===== src/rtl/pid_pkg.sv =====
// Shared types and constants for the pid core host.
package pid_pkg;

   localparam int unsigned D_WIDTH_DEF = 16;

   localparam int unsigned ADDR_KP   = 0;
   localparam int unsigned ADDR_KI   = 1;
   localparam int unsigned ADDR_KD1  = 2;
   localparam int unsigned ADDR_KD2  = 3;
   localparam int unsigned ADDR_PARK = 4;

   typedef enum logic [2:0] {
      UNCFG,
      LOAD,
      RUN,
      ISSUE,
      WAIT
   } state_t;

endpackage


===== src/rtl/pid_sat.sv =====
// Combinational signed clamp of a core result into [LIM_MIN, LIM_MAX].
module pid_sat
   import pid_pkg::*;
#(
   parameter int unsigned D_WIDTH = D_WIDTH_DEF,
   parameter int          LIM_MAX = 4096,
   parameter int          LIM_MIN = -4096
) (
   input  logic [D_WIDTH-1:0] din,
   output logic [D_WIDTH-1:0] dout_c
);

   localparam logic signed [D_WIDTH-1:0] MAX_V = D_WIDTH'(LIM_MAX);
   localparam logic signed [D_WIDTH-1:0] MIN_V = D_WIDTH'(LIM_MIN);

   // clamp against the signed bounds
   always_comb begin
      dout_c = din;
      if ($signed(din) > MAX_V) begin
         dout_c = MAX_V;
      end else if ($signed(din) < MIN_V) begin
         dout_c = MIN_V;
      end
   end

endmodule


===== src/rtl/pid_host.sv =====
// Host for the pid core: loads gains, issues one iteration per tick, clamps results.
module pid_host
   import pid_pkg::*;
#(
   parameter int unsigned D_WIDTH        = D_WIDTH_DEF,
   parameter int          LIM_MAX        = 4096,
   parameter int          LIM_MIN        = -4096,
   parameter int unsigned TIMEOUT_CYCLES = 16
) (
   input  logic               clk,
   input  logic               rstb,
   input  logic               cfg_valid,
   output logic               cfg_ready,
   input  logic [D_WIDTH-1:0] cfg_kp,
   input  logic [D_WIDTH-1:0] cfg_ki,
   input  logic [D_WIDTH-1:0] cfg_kd1,
   input  logic [D_WIDTH-1:0] cfg_kd2,
   input  logic               sample_tick,
   input  logic [D_WIDTH-1:0] target_in,
   input  logic [D_WIDTH-1:0] meas_in,
   input  logic               err_clr,
   output logic               pid_write_enable,
   output logic               pid_iterate_enable,
   output logic [D_WIDTH-1:0] pid_reg_addr,
   output logic [D_WIDTH-1:0] pid_reg_data,
   output logic [D_WIDTH-1:0] pid_target,
   output logic [D_WIDTH-1:0] pid_measurement,
   input  logic [D_WIDTH-1:0] pid_out,
   input  logic               pid_out_valid,
   output logic [D_WIDTH-1:0] cmd_out,
   output logic               cmd_valid,
   output logic               busy,
   output logic               timeout_err,
   output logic               overrun_err
);

   localparam int unsigned CNT_W = $clog2(TIMEOUT_CYCLES + 1);

   state_t             state, state_nx;
   logic [1:0]         load_idx, load_idx_nx;
   logic [CNT_W-1:0]   wait_cnt, wait_cnt_nx;
   logic [D_WIDTH-1:0] kp_q, ki_q, kd1_q, kd2_q;
   logic [D_WIDTH-1:0] kp_nx, ki_nx, kd1_nx, kd2_nx;
   logic               cfg_acc, tick_acc, result_hit, timeout_hit, overrun_hit;
   logic               we_d, iter_d, ready_d, busy_d;
   logic [D_WIDTH-1:0] addr_d, data_d, sat_c;

   pid_sat #(
      .D_WIDTH (D_WIDTH),
      .LIM_MAX (LIM_MAX),
      .LIM_MIN (LIM_MIN)
   ) u_sat (
      .din    (pid_out),
      .dout_c (sat_c)
   );

   // state register with load index and wait counter
   always_ff @(posedge clk or negedge rstb) begin
      if (!rstb) begin
         state    <= UNCFG;
         load_idx <= '0;
         wait_cnt <= '0;
      end else begin
         state    <= state_nx;
         load_idx <= load_idx_nx;
         wait_cnt <= wait_cnt_nx;
      end
   end

   // next state and the events that drive datapath and error flags
   always_comb begin
      state_nx    = state;
      load_idx_nx = load_idx;
      wait_cnt_nx = wait_cnt;
      cfg_acc     = 1'b0;
      tick_acc    = 1'b0;
      result_hit  = 1'b0;
      timeout_hit = 1'b0;
      overrun_hit = 1'b0;
      case (state)
         UNCFG: begin
            if (cfg_valid && cfg_ready) begin
               cfg_acc     = 1'b1;
               state_nx    = LOAD;
               load_idx_nx = '0;
            end
         end
         LOAD: begin
            overrun_hit = sample_tick;
            if (load_idx == 2'd3) begin
               state_nx = RUN;
            end else begin
               load_idx_nx = load_idx + 2'd1;
            end
         end
         RUN: begin
            if (cfg_valid && cfg_ready) begin
               cfg_acc     = 1'b1;
               overrun_hit = sample_tick;
               state_nx    = LOAD;
               load_idx_nx = '0;
            end else if (sample_tick) begin
               tick_acc = 1'b1;
               state_nx = ISSUE;
            end
         end
         ISSUE: begin
            overrun_hit = sample_tick;
            wait_cnt_nx = '0;
            state_nx    = WAIT;
         end
         WAIT: begin
            overrun_hit = sample_tick;
            if (pid_out_valid) begin
               result_hit = 1'b1;
               state_nx   = RUN;
            end else if (wait_cnt == CNT_W'(TIMEOUT_CYCLES - 1)) begin
               timeout_hit = 1'b1;
               state_nx    = LOAD;
               load_idx_nx = '0;
            end else begin
               wait_cnt_nx = wait_cnt + CNT_W'(1);
            end
         end
         default: state_nx = UNCFG;
      endcase
   end

   // shadow gain values as they will be after this edge
   always_comb begin
      kp_nx  = cfg_acc ? cfg_kp  : kp_q;
      ki_nx  = cfg_acc ? cfg_ki  : ki_q;
      kd1_nx = cfg_acc ? cfg_kd1 : kd1_q;
      kd2_nx = cfg_acc ? cfg_kd2 : kd2_q;
   end

   // output decode from the upcoming state so the port registers line up with it
   always_comb begin
      we_d    = 1'b0;
      iter_d  = 1'b0;
      ready_d = 1'b0;
      busy_d  = 1'b0;
      addr_d  = D_WIDTH'(ADDR_PARK);
      data_d  = '0;
      case (state_nx)
         UNCFG: ready_d = 1'b1;
         LOAD: begin
            busy_d = 1'b1;
            addr_d = D_WIDTH'(load_idx_nx);
            case (load_idx_nx)
               2'(ADDR_KP):  data_d = kp_nx;
               2'(ADDR_KI):  data_d = ki_nx;
               2'(ADDR_KD1): data_d = kd1_nx;
               2'(ADDR_KD2): data_d = kd2_nx;
               default:      data_d = '0;
            endcase
         end
         RUN: begin
            we_d    = 1'b1;
            ready_d = 1'b1;
         end
         ISSUE: begin
            we_d   = 1'b1;
            iter_d = 1'b1;
            busy_d = 1'b1;
         end
         WAIT: begin
            we_d   = 1'b1;
            busy_d = 1'b1;
         end
         default: ;
      endcase
   end

   // registered ports, shadow gains, operands, command and sticky errors
   always_ff @(posedge clk or negedge rstb) begin
      if (!rstb) begin
         pid_write_enable   <= 1'b0;
         pid_iterate_enable <= 1'b0;
         cfg_ready          <= 1'b0;
         busy               <= 1'b0;
         pid_reg_addr       <= D_WIDTH'(ADDR_PARK);
         pid_reg_data       <= '0;
         kp_q               <= '0;
         ki_q               <= '0;
         kd1_q              <= '0;
         kd2_q              <= '0;
         pid_target         <= '0;
         pid_measurement    <= '0;
         cmd_out            <= '0;
         cmd_valid          <= 1'b0;
         timeout_err        <= 1'b0;
         overrun_err        <= 1'b0;
      end else begin
         pid_write_enable   <= we_d;
         pid_iterate_enable <= iter_d;
         cfg_ready          <= ready_d;
         busy               <= busy_d;
         pid_reg_addr       <= addr_d;
         pid_reg_data       <= data_d;
         kp_q               <= kp_nx;
         ki_q               <= ki_nx;
         kd1_q              <= kd1_nx;
         kd2_q              <= kd2_nx;
         if (tick_acc) begin
            pid_target      <= target_in;
            pid_measurement <= meas_in;
         end
         if (result_hit) begin
            cmd_out <= sat_c;
         end
         cmd_valid   <= result_hit;
         timeout_err <= timeout_hit | (timeout_err & ~err_clr);
         overrun_err <= overrun_hit | (overrun_err & ~err_clr);
      end
   end

endmodule

===== config.mk =====
export PLATFORM = ihp-sg13g2
export DESIGN_NAME = pid_host
export DESIGN_NICKNAME = d
export VERILOG_FILES = /design/src/rtl/pid_pkg.sv /design/src/rtl/pid_sat.sv /design/src/rtl/pid_host.sv
export SDC_FILE = /design/constraint.sdc
export NUM_CORES = 1
export LEC_CHECK = 0
export BUFFER_PORTS_ARGS = -buffer_cell sg13g2_buf_2
export CAP_MARGIN = 0
export CORE_ASPECT_RATIO = 1.75
export CORE_MARGIN = 20
export CORE_UTILIZATION = 47
export DETAILED_ROUTE_END_ITERATION = 16
export GPL_TIMING_DRIVEN = 1
export PLACE_DENSITY = 0.82
export SLEW_MARGIN = 20
export SYNTH_ARGS = -nofsm -noshare
export SYNTH_HDL_FRONTEND = slang
export SYNTH_SLANG_ARGS = --single-unit
export TNS_END_PERCENT = 30

===== constraint.sdc =====
create_clock -name clk -period 1.5 [get_ports clk]
set_clock_uncertainty 0.15 [all_clocks]
set_input_delay 0.3 -clock clk [delete_from_list [all_inputs] [get_ports clk]]
set_output_delay 0.3 -clock clk [all_outputs]
set_load 0.02 [all_outputs]

Word-level counts from Yosys, hierarchy flattened
Index checks and enable logic that the tools add are counted.
Word-level totals
  register bits after elaboration: 161
  latch bits: 0
  RAM bits: 0
  bits in read-only memories: 0
  bits of input ports: 118
  word-level logic and storage cells: 94
  memories: 0
Cells by class
  add/subtract/negate cells: 2
  multiply operators: 0
  divide/modulo/power cells: 0
  order comparisons: 2
  eq/ne operators: 15
  shift operators: 0
  multiplexer cells: 40
  bitwise logic cells: 5
  reductions and logical operators: 11
Operator list (number)
  two-way mux 16 bit: 7
  case mux 16 bit (4 select lines): 1
  two-way mux 3 bit: 7
  greater-than comparator 16 x 14 -> 1 bit, second input constant: 1
  < comparator 16 x 13 -> 1 bit, second input constant: 1
  two-way mux 1 bit: 15
  case mux 3 bit (5 select lines): 1
  == test 3 x 2 -> 1 bit, second input constant: 4
  two-way mux 5 bit: 2
  case mux 5 bit (2 select lines): 1
  OR reduction 3 bit: 3
  two-way mux 2 bit: 4
  == test 2 bit, second input constant: 3
  == test 3 x 1 -> 1 bit, second input constant: 2
  == test 3 bit, second input constant: 2
  zero test 3 bit: 2
  case mux 2 bit (3 select lines): 1
  adder 5 x 1 -> 5 bit, second input constant: 1
  == test 5 x 4 -> 1 bit, second input constant: 1
  != test 2 bit, second input constant: 2
  OR reduction 2 bit: 2
  AND reduction 3 bit: 1
  adder 2 x 1 -> 2 bit, second input constant: 1
  AND 1 bit: 2
  other kinds (7): 8

Depth between registers and ports, before layout
Gate-level depths: netlist of run 1.
  depth after elaboration: 7
  gate-level depth with buffers: 9
  gate-level depth less buffers: 6

Hierarchy
From an unflattened synthesis of run 1, not the netlist that was laid out.
Unflattened totals
  cell total of the unflattened synthesis: 494
  area, all modules: 11715.5 um2
By module, submodules not included
  pid_host: times used 1, cells each 456, area each 11312.7 um2
  pid_sat: times used 1, cells each 38, area each 402.8 um2

Worst setup path before layout of run 1
No wires, ideal clock.
  kind: input-to-reg
  start point: input cfg_valid
  end point: register pid_reg_data[14]
  arrival time: 1.177 ns
  slack: 0.055 ns
  stages: 8
  path buffers: 3
  cell sequence: and2_1 > and2_1 > buf_4 > a221oi_1 > buf_8 > buf_16 > mux4_1 > nor2b_2
Between the ends
  cells in the longest elaborated chain, start to end: 6
Ends and longest elaborated chain
  start, declared: line pid_host.sv:12  | input logic cfg_valid,
  logical AND 1 bit *: line pid_host.sv:82, pid_host.sv:97
  two-way mux 2 bit *: line pid_host.sv:82, pid_host.sv:97
  case mux 2 bit (3 select lines) *: line pid_host.sv:80  | case (state)
  via load_idx_nx[1]: line pid_host.sv:40  | logic [1:0] load_idx, load_idx_nx;
  == test 2 bit (tied with other cells): line pid_host.sv:150  | case (load_idx_nx)
  case mux 16 bit (4 select lines) *: line pid_host.sv:150
  two-way mux 16 bit *: line pid_host.sv:145  | case (state_nx)
  via data_d[14]: line pid_host.sv:46  | logic [D_WIDTH-1:0] addr_d, data_d, sat_c;
  end signal, assigned: line pid_host.sv:200  | pid_reg_data <= data_d;
  end, declared: line pid_host.sv:25  | output logic [D_WIDTH-1:0] pid_reg_data,
The timed path passes the listed nets; every way through them passes the cells marked *.
A chain may end at the register's enable or synchronous reset.

Worst setup path after layout of run 1
  start point: input pid_out[10]
  end point: register cmd_out[0]
Between the ends
  cells in the longest elaborated chain, start to end: 3
Ends and longest elaborated chain
  start, declared: line pid_host.sv:28  | input logic [D_WIDTH-1:0] pid_out,
  < comparator 16 x 13 -> 1 bit: line pid_sat.sv:21  | end else if ($signed(din) < MIN_V) begin
  two-way mux 16 bit: line pid_sat.sv:21
  two-way mux 16 bit *: line pid_sat.sv:19  | if ($signed(din) > MAX_V) begin
  end signal, assigned: line pid_host.sv:210  | cmd_out <= sat_c;
  end, declared: line pid_host.sv:30  | output logic [D_WIDTH-1:0] cmd_out,
Every way passes the cells marked *; elsewhere a longest branch is shown, timed or not.

==> results.sh, run 1 <==
export IMPL_grt_setup_unrepaired="true"
export IMPL_worstMarginPinSlew_ns=0.3077
export IMPL_cp_end_kind="register"
export IMPL_min_to="kd2_q[1]"
export IMPL_antenna_diode_count=0
export IMPL_hold_path_class="primary input to register"
export IMPL_globalRouteOverflowTotal=0
export IMPL_clock_sinks=146
export IMPL_design_die_area_sq_mm=0.03937
export IMPL_layout_common_cells="buf_2, dfrbpq_1, dlygate4sd3_1"
export IMPL_layout_drive_gt1_share_pct=35.41
export IMPL_worst_path_buf_inv=3
export IMPL_drt_wl_total_um=29670
export IMPL_setup_viol=0
export IMPL_grt_pass1_wl_um=43780
export IMPL_wl_metal3_um=12520
export IMPL_yosysTopAreaCell="dfrbpq_1"
export IMPL_dr_total_vias=5085
export IMPL_r2r_end="pid_reg_data[14]"
export IMPL_reg2regPathDepth=7
export IMPL_period_share_pct=99.83
export IMPL_slowest_stage="dlygate4sd3_1"
export IMPL_tapCellCount=0
export IMPL_worstHoldPathCells=2
export IMPL_placed_cells=688
export IMPL_hp_start="cfg_kd2[1]"
export IMPL_yosysSeqAreaShare_pct=61.60
export IMPL_r2r_slack_ns=0.03
export IMPL_post_drt_wl_per_cell_um=34.22
export IMPL_netSwitchingFraction_pct=23.70
export IMPL_start_util_pct=47.98
export IMPL_ys_types=35
export IMPL_violations="max-fanout violations"
export IMPL_worstSkewPairLatency_ns=0.36
export IMPL_tns_ns=0
export IMPL_netlist_instances=444
export IMPL_die_width_um=158.8
export IMPL_hold_violations=0
export IMPL_grt_max_degree=17
export IMPL_first_iter_violations=284
export IMPL_fmax_ghz=0.6678
export IMPL_switchingPower_mw=4.574
export IMPL_antenna_found_initial=0
export IMPL_max_stage_delay_ns=0.36
export IMPL_io_pins=205
export IMPL_ir_worst_vdd_uv=17130
export IMPL_cts_inserted_buffers=49
export IMPL_final_cells=867
export IMPL_final_common_cell="buf_2"
export IMPL_crit_chain="dlygate4sd3_1, buf_2, nor4_1, nand3_1, nand2_1, a21oi_2, buf_4, o21ai_1"
export IMPL_antenna_left=0
export IMPL_ys_flop_type="dfrbpq_1"
export IMPL_root_buffer="buf_8"
export IMPL_port_buffers=191
export IMPL_internal_power_mw=14.72
export IMPL_drv_fanout=1
export IMPL_grt_pass1_vias=5447
export IMPL_viasPerCell=5.865
export IMPL_crit_fanout=8
export IMPL_slew_headroom_pct=87.73
export IMPL_critPathKind="primary input to register"
export IMPL_row_count=54
export IMPL_synth_area_leaders="dfrbpq_1, mux2_1, mux4_1, buf_16, buf_8"
export IMPL_p_leak_nw=653.5
export IMPL_htree_levels=5
export IMPL_r2r_start="state[0]"
export IMPL_place_congestion=0.6103
export IMPL_hpwl_um=18950
export IMPL_outcome="complete, but fails checks"
export IMPL_route_detailed_drc=0
export IMPL_maxSlewViolCount=0
export IMPL_die_h_um=247.9
export IMPL_power_density_mw_per_mm2=1124
export IMPL_yosys_warnings=1
export IMPL_arrival_ns=1.56
export IMPL_area_growth_pct=47.90
export IMPL_crit_required_ns=1.56
export IMPL_fin_nets=973
export IMPL_crit_family="buffers and inverters"
export IMPL_fin_crit_ns=1.497
export IMPL_core_sq_mm=0.02420
export IMPL_synth_top_area_share_pct=61.60
export IMPL_clk_path_buf_depth=3
export IMPL_clk_pin_slew_ns=0.03
export IMPL_startpoint_type="primary input"
export IMPL_wl_metal4_um=783
export IMPL_max_cap_violations=0
export IMPL_p_clk_share_pct=23.9
export IMPL_netlist_area_sq_mm=0.01161
export IMPL_grt_usage_pct=10.04
export IMPL_power_frac_comb_pct=33.2
export IMPL_synth_seq_cells=146
export IMPL_seqPwrFrac_pct=42.9
export IMPL_tritoncts="built"
export IMPL_avgSynthCellArea_sq_um=26.15
export IMPL_drt_first_pass_iters=4
export IMPL_wl_metal2_um=16370
-- stage by stage --
step	worst slack (ns)	utilization, %	cell area, sq um	total power [mW]	hold slack (ns)
2_1_floorplan	0.05536	-	11700	12.43	0.1039
3_3_place_gp	-0.1367	56.42	13650	13.88	0.1216
3_5_place_dp	-0.1747	56.42	13650	14.10	0.1256
4_1_cts	-0.007708	69.75	16880	18.93	0.0004983
5_1_grt	-0.04368	70.96	17170	20.02	0.0003962
6_report	0.002548	70.96	17170	19.30	0.01303
-- repair_timing --
item	4_1_cts	5_1_grt
endpoints found under the setup margin	50	56
setup buffers	3	11
gates cloned	0	0
pin swaps	3	10
hold endpoints to repair	99	3
resized for setup	3	21
hold buffers	99	3
-- metal layers --
metal	part of all wire [%]	global-route usage (%)	vias to the layer above
Metal5	0	0	-
Metal4	2.6	0.1044	0
Metal2	55	26.85	2448
Metal3	42	14.75	136
Metal1	-	-	2501
-- power by group through the flow --
stage / Combinational, mW / Sequential (mW) / Clock, mW
floorplan: 3.95 / 8.49 / 0
global placement: 5.69 / 8.19 / 0
detailed placement: 5.87 / 8.23 / 0
CTS: 6.10 / 8.23 / 4.61
global route: 6.82 / 8.39 / 4.81
finish: 6.41 / 8.28 / 4.61
-- cells in the mapped netlist (6+ instances only) --
| cell type | n |
|---|---|
| nor2_1 | 8 |
| inv_1 | 13 |
| mux4_1 | 16 |
| buf_1 | 18 |
| a21oi_1 | 6 |
| o21ai_1 | 20 |
| mux2_1 | 99 |
| buf_16 | 7 |
| nand2_1 | 30 |
| buf_8 | 13 |
| dfrbpq_1 | 146 |
| nor2b_1 | 19 |
-- registers in the layout (all words and copies together), names as in the netlist, 2 cells and up --
name and count:
state 3, kd2_q 16, kp_q 16, pid_reg_addr 3, kd1_q 16, ki_q 16, wait_cnt 5, cmd_out 14
load_idx 2, pid_measurement 16, pid_target 16, pid_reg_data 16
-- worst register-to-register path: stages (launching register included) --
cell and delay [ns]:
dfrbpq_2 0.21, and2_2 0.13, a21oi_1 0.07, a221oi_1 0.21, buf_2 0.18, buf_16 0.10, mux4_1 0.22, nor2b_2 0.08
-- cells by family after synthesis --
kind of cell | share of synthesized area (%)
flip-flops | 61.60
multiplexers | 20.72
AO/OA/AOI/OAI | 2.719
buffers and inverters | 7.657
AND/OR/NAND/NOR | 7.236
other | 0.06251
-- cell type report --
class / instances / area (sq um)
repair buffers: 389 / 4641
clock buffers: 49 / 1504
multi-input cells: 241 / 3578
fillers: 853 / 7029
clock inverters: 14 / 76.20
flip-flops and latches: 146 / 7165
inverters: 15 / 112.5
tie cells: 13 / 94.35
-- how the worst max path moves through the flow --
| stage | end | slack, ns | start | depth (start not counted) |
|---|---|---|---|---|
| after CTS | pid_reg_data[12] | -0.008 | wait_cnt[2] | 8 |
| after global placement | pid_reg_data[12] | -0.14 | cfg_valid | 8 |
| after floorplan | pid_reg_data[14] | 0.06 | cfg_valid | 8 |
| after detailed placement | pid_measurement[15] | -0.17 | cfg_valid | 9 |
| after global routing | pid_reg_data[5] | -0.04 | load_idx[0] | 7 |
| final | cmd_out[0] | 0.003 | pid_out[10] | 8 |
No activity file was read; power rests on OpenSTA's default activity.
==> run 2: changes to the inputs <==
- CORE_ASPECT_RATIO: 1.75 -> unset
==> run 2 against run 1 <==
The flow still finishes with violations (max-fanout violations). Flip-flop and latch count unchanged. Setup slack improved by 0.00073 ns. Total power decreased by 1.4%. Sequential share of layout area rose by 0.24 points. Cell count rose by 1.0%. Clock power is essentially flat. First-iteration DRC count grew 2.8%. Final area decreased by 0.56%. Combinational power down 4.1%. Clock-buffer cell count is the same. Sequential power is essentially flat. Worst hold slack gained 0.0036 ns. Critical path type unchanged. Largest power group unchanged.
==> results.sh, run 2 (synthesis gave the netlist of run 1 again) <==
export IMPL_stdcell_area_sq_mm=0.01708
export IMPL_area_growth_pct=47.07
export IMPL_crit_family="buffers and inverters"
export IMPL_grt_max_degree=17
export IMPL_die_width_um=197.2
export IMPL_start_util_pct=48.92
export IMPL_globalRouteOverflowTotal=0
export IMPL_startpoint_type="primary input"
export IMPL_die_h_um=197.2
export IMPL_row_count=40
export IMPL_slowest_stage="dlygate4sd3_1"
export IMPL_crit_required_ns=1.57
export IMPL_worstMarginPinSlew_ns=0.2924
export IMPL_wl_metal3_um=12850
export IMPL_grt_usage_pct=9.828
export IMPL_tapCellCount=0
export IMPL_clk_path_buf_depth=3
export IMPL_tritoncts="built"
export IMPL_wl_metal4_um=998
export IMPL_drt_first_pass_iters=4
export IMPL_grt_pass1_vias=5394
export IMPL_arrival_ns=1.56
export IMPL_grt_setup_unrepaired="true"
export IMPL_io_pins=205
export IMPL_place_congestion=0.6045
export IMPL_violations="max-fanout violations"
export IMPL_fin_nets=982
export IMPL_worstSkewPairLatency_ns=0.37
export IMPL_drv_fanout=1
export IMPL_dr_total_vias=5116
export IMPL_setup_viol=0
export IMPL_clock_sinks=146
export IMPL_core_sq_mm=0.02373
export IMPL_p_leak_nw=609.7
export IMPL_fmax_ghz=0.6681
export IMPL_cts_inserted_buffers=49
export IMPL_slew_headroom_pct=88.34
export IMPL_fin_crit_ns=1.497
export IMPL_layout_common_cells="buf_2, dfrbpq_1, dlygate4sd3_1"
export IMPL_cp_common_cell="buf_2"
export IMPL_worst_path_buf_inv=3
export IMPL_htree_levels=5
export IMPL_hold_violations=0
export IMPL_antenna_found_initial=0
export IMPL_maxSlewViolCount=0
export IMPL_wl_metal2_um=15630
export IMPL_max_stage_delay_ns=0.37
export IMPL_tns_ns=0
export IMPL_cp_end_kind="register"
export IMPL_crit_chain="dlygate4sd3_1, buf_2, nor4_2, nand3_1, nand2_1, a21oi_1, buf_2, o21ai_1"
export IMPL_clk_pin_slew_ns=0.03
export IMPL_layout_drive_gt1_share_pct=34.93
export IMPL_route_detailed_drc=0
export IMPL_ir_worst_vdd_uv=26100
export IMPL_place_area_sq_mm=0.01367
export IMPL_first_iter_violations=292
export IMPL_final_common_cell="buf_2"
export IMPL_antenna_diode_count=0
export IMPL_critPathKind="primary input to register"
export IMPL_period_share_pct=99.78
export IMPL_design_die_area_sq_mm=0.03888
export IMPL_grt_pass1_wl_um=42620
export IMPL_antenna_left=0
export IMPL_drt_wl_total_um=29480
export IMPL_port_buffers=191
export IMPL_crit_fanout=8
export IMPL_post_drt_wl_per_cell_um=33.65
export IMPL_power_density_mw_per_mm2=1114
export IMPL_hold_path_class="primary input to register"
export IMPL_max_cap_violations=0
export IMPL_outcome="complete, but fails checks"
export IMPL_root_buffer="buf_8"
export IMPL_viasPerCell=5.840
export IMPL_hpwl_um=18700
## run 2: per-stage QoR
stage	total power, mW	hold slack (ns)	utilization (%)	worst slack (ns)	instances
2_1_floorplan	12.43	0.1039	-	0.05536	456
3_3_place_gp	13.74	0.1134	57.60	-0.1364	701
3_5_place_dp	13.94	0.1179	57.60	-0.1613	701
4_1_cts	18.81	0.004088	71.35	0.007771	868
5_1_grt	19.74	0.001384	71.95	-0.03145	876
6_report	19.02	0.01659	71.95	0.003282	876
## run 2: layout make-up
class	count	area, sq um
flip-flops and latches	146	7165
tie cells	13	94.35
fillers	890	6657
clock buffers	49	1504
repair buffers	398	4547
multi-input cells	241	3593
inverters	15	96.16
clock inverters	14	76.20
## run 2: power breakdown
group | internal, mW | total [mW] | switching [mW]
Clock | 3.19 | 4.62 | 1.44
Sequential | 7.74 | 8.25 | 0.511
Combinational | 3.61 | 6.15 | 2.54
Total | 14.5 | 19.0 | 4.48
## run 2: worst paths after layout
| check | from | endpoint | slack (ns) | cells past startpoint |
|---|---|---|---|---|
| max | pid_out[6] | cmd_out[9] | 0.003 | 8 |
| max reg2reg | state[1] | pid_measurement[3] | 0.06 | 9 |
| min reg2reg | wait_cnt[4] | wait_cnt[4] | 0.14 | 1 |
| max in group asynchronous | rstb | pid_target[15] | 0.66 | 3 |
| min | cfg_kp[11] | kp_q[11] | 0.02 | 2 |
| min in group asynchronous | rstb | kp_q[5] | 0.15 | 2 |
## run 2: timing repair
action / CTS / global route
setup buffers: 3 / 8
endpoints found under the hold margin: 101 / 1
pin swaps: 2 / 8
resized for setup: 2 / 18
hold buffers: 101 / 1
setup endpoints to repair: 19 / 60
## run 2: metal layers
layer	track usage [%]	vias to the layer above	part of all wire, %
Metal5	0	-	0
Metal2	24.89	2456	53
Metal4	0.3652	0	3.4
Metal3	15.20	147	44
Metal1	-	2513	-
==> run 3: changes to the inputs <==
- SETUP_SLACK_MARGIN: unset -> 0.02
==> run 3 against run 2 <==
The run still ends with max-fanout violations unresolved. Total power rose by 0.36%. Cell count fell by 0.23%. Fmax rose by 0.35%. Critical path depth did not move. Critical path type unchanged. Largest cell class unchanged. Largest power group unchanged.
==> results.sh, run 3 (synthesis gave the netlist of run 1 again) <==
export IMPL_area_growth_pct=47.16
export IMPL_pre_cts_ws_ns=-0.1613
export IMPL_p_leak_nw=610.8
export IMPL_fin_nets=980
export IMPL_route_detailed_drc=0
export IMPL_grt_setup_unrepaired="true"
export IMPL_antenna_left=0
export IMPL_maxSlewViolCount=0
export IMPL_violations="max-fanout violations"
export IMPL_drv_fanout=1
export IMPL_hpwl_um=18700
export IMPL_final_common_cell="buf_2"
export IMPL_grt_pass1_vias=5400
export IMPL_max_stage_delay_ns=0.37
export IMPL_antenna_diode_count=0
export IMPL_grt_pass1_wl_um=42520
export IMPL_clock_sinks=146
export IMPL_cp_common_cell="buf_2"
export IMPL_tritoncts="built"
export IMPL_first_iter_violations=283
export IMPL_grt_max_degree=17
export IMPL_fin_ws_ns=0.008530
export IMPL_root_buffer="buf_8"
export IMPL_design_die_area_sq_mm=0.03888
export IMPL_globalRouteOverflowTotal=0
export IMPL_place_congestion=0.6045
export IMPL_hold_violations=0
export IMPL_cts_inserted_buffers=49
export IMPL_io_pins=205
export IMPL_post_route_util_pct=72.00
export IMPL_worstSkewPairLatency_ns=0.37
export IMPL_arrival_ns=1.56
export IMPL_fin_crit_ns=1.491
export IMPL_core_sq_mm=0.02373
export IMPL_layout_drive_gt1_share_pct=35.35
export IMPL_worstMarginPinSlew_ns=0.2886
export IMPL_power_density_mw_per_mm2=1117
export IMPL_die_width_um=197.2
export IMPL_max_cap_violations=0
export IMPL_clk_path_buf_depth=3
export IMPL_htree_levels=5
export IMPL_die_h_um=197.2
export IMPL_antenna_found_initial=0
export IMPL_startpoint_type="primary input"
export IMPL_drt_first_pass_iters=4
export IMPL_outcome="complete, but fails checks"
export IMPL_slew_headroom_pct=88.49
export IMPL_crit_chain="dlygate4sd3_1, buf_2, nor4_2, nand3_1, nand2_1, a21oi_1, buf_2, o21ai_1"
export IMPL_grt_usage_pct=9.800
export IMPL_port_buffers=191
export IMPL_viasPerCell=5.871
export IMPL_cp_end_kind="register"
export IMPL_drt_wl_total_um=29410
export IMPL_hold_path_class="primary input to register"
export IMPL_ir_worst_vdd_uv=26540
export IMPL_tapCellCount=0
export IMPL_dr_total_vias=5131
export IMPL_row_count=40
export IMPL_crit_family="buffers and inverters"
export IMPL_layout_common_cells="buf_2, dfrbpq_1, dlygate4sd3_1"
export IMPL_crit_required_ns=1.57
export IMPL_slowest_stage="dlygate4sd3_1"
export IMPL_period_share_pct=99.43
export IMPL_crit_fanout=8
export IMPL_worst_path_buf_inv=3
export IMPL_setup_viol=0
export IMPL_clk_pin_slew_ns=0.03
export IMPL_post_drt_wl_per_cell_um=33.65
export IMPL_start_util_pct=48.92
export IMPL_critPathKind="primary input to register"
export IMPL_power_mw=19.09
export IMPL_fmax_ghz=0.6705
-- run 3: metal layers --
layer / vias up / part of all wire [%] / GRT usage, % / routed length [um]
Metal1: 2510 / - / - / -
Metal2: 2486 / 54 / 24.98 / 15850
Metal3: 135 / 44 / 15.21 / 12900
Metal4: 0 / 2.3 / 0.1369 / 670
Metal5: - / 0 / 0 / 0
-- run 3: where the power goes --
group	switching [mW]	internal (mW)	total, mW
Sequential	0.519	7.74	8.26
Clock	1.44	3.19	4.63
Combinational	2.55	3.65	6.20
-- run 3: final timing paths --
check	from	end	slack [ns]	depth (start not counted)
worst max-delay path	pid_out[6]	cmd_out[9]	0.009	8
worst min-delay path	cfg_kp[11]	kp_q[11]	0.02	2
worst max register to register	wait_cnt[2]	pid_reg_data[7]	0.05	7
worst min register to register	wait_cnt[4]	wait_cnt[4]	0.14	1
max in group asynchronous	rstb	pid_target[15]	0.66	3
min in group asynchronous	rstb	kp_q[5]	0.15	2
-- run 3: area by class of cell --
cell class,instances,area (sq um)
fill,885,6646
clock buffer,49,1504
timing repair buffer,396,4558
inverter,15,96.16
multi-input combinational,241,3593
tie,13,94.35
clock inverter,14,76.20
sequential,146,7165
-- run 3: through the flow --
stage / TNS (ns) / std cells / instance area (sq um) / hold slack (ns)
after floorplan: 0 / 456 / 11700 / 0.1039
after global placement: -4.365 / 701 / 13670 / 0.1134
after detailed placement: -4.911 / 701 / 13670 / 0.1179
after CTS: 0 / 867 / 16920 / -0.006543
after global routing: -0.1196 / 874 / 17090 / 0.001384
final: 0 / 874 / 17090 / 0.01639
-- run 3: what timing repair did --
action	in CTS	in global routing
endpoints found under the setup margin	19	63
endpoints found under the hold margin	101	2
setup buffers	3	6
pin swaps	2	9
gates resized for setup	2	22
hold buffers	100	2
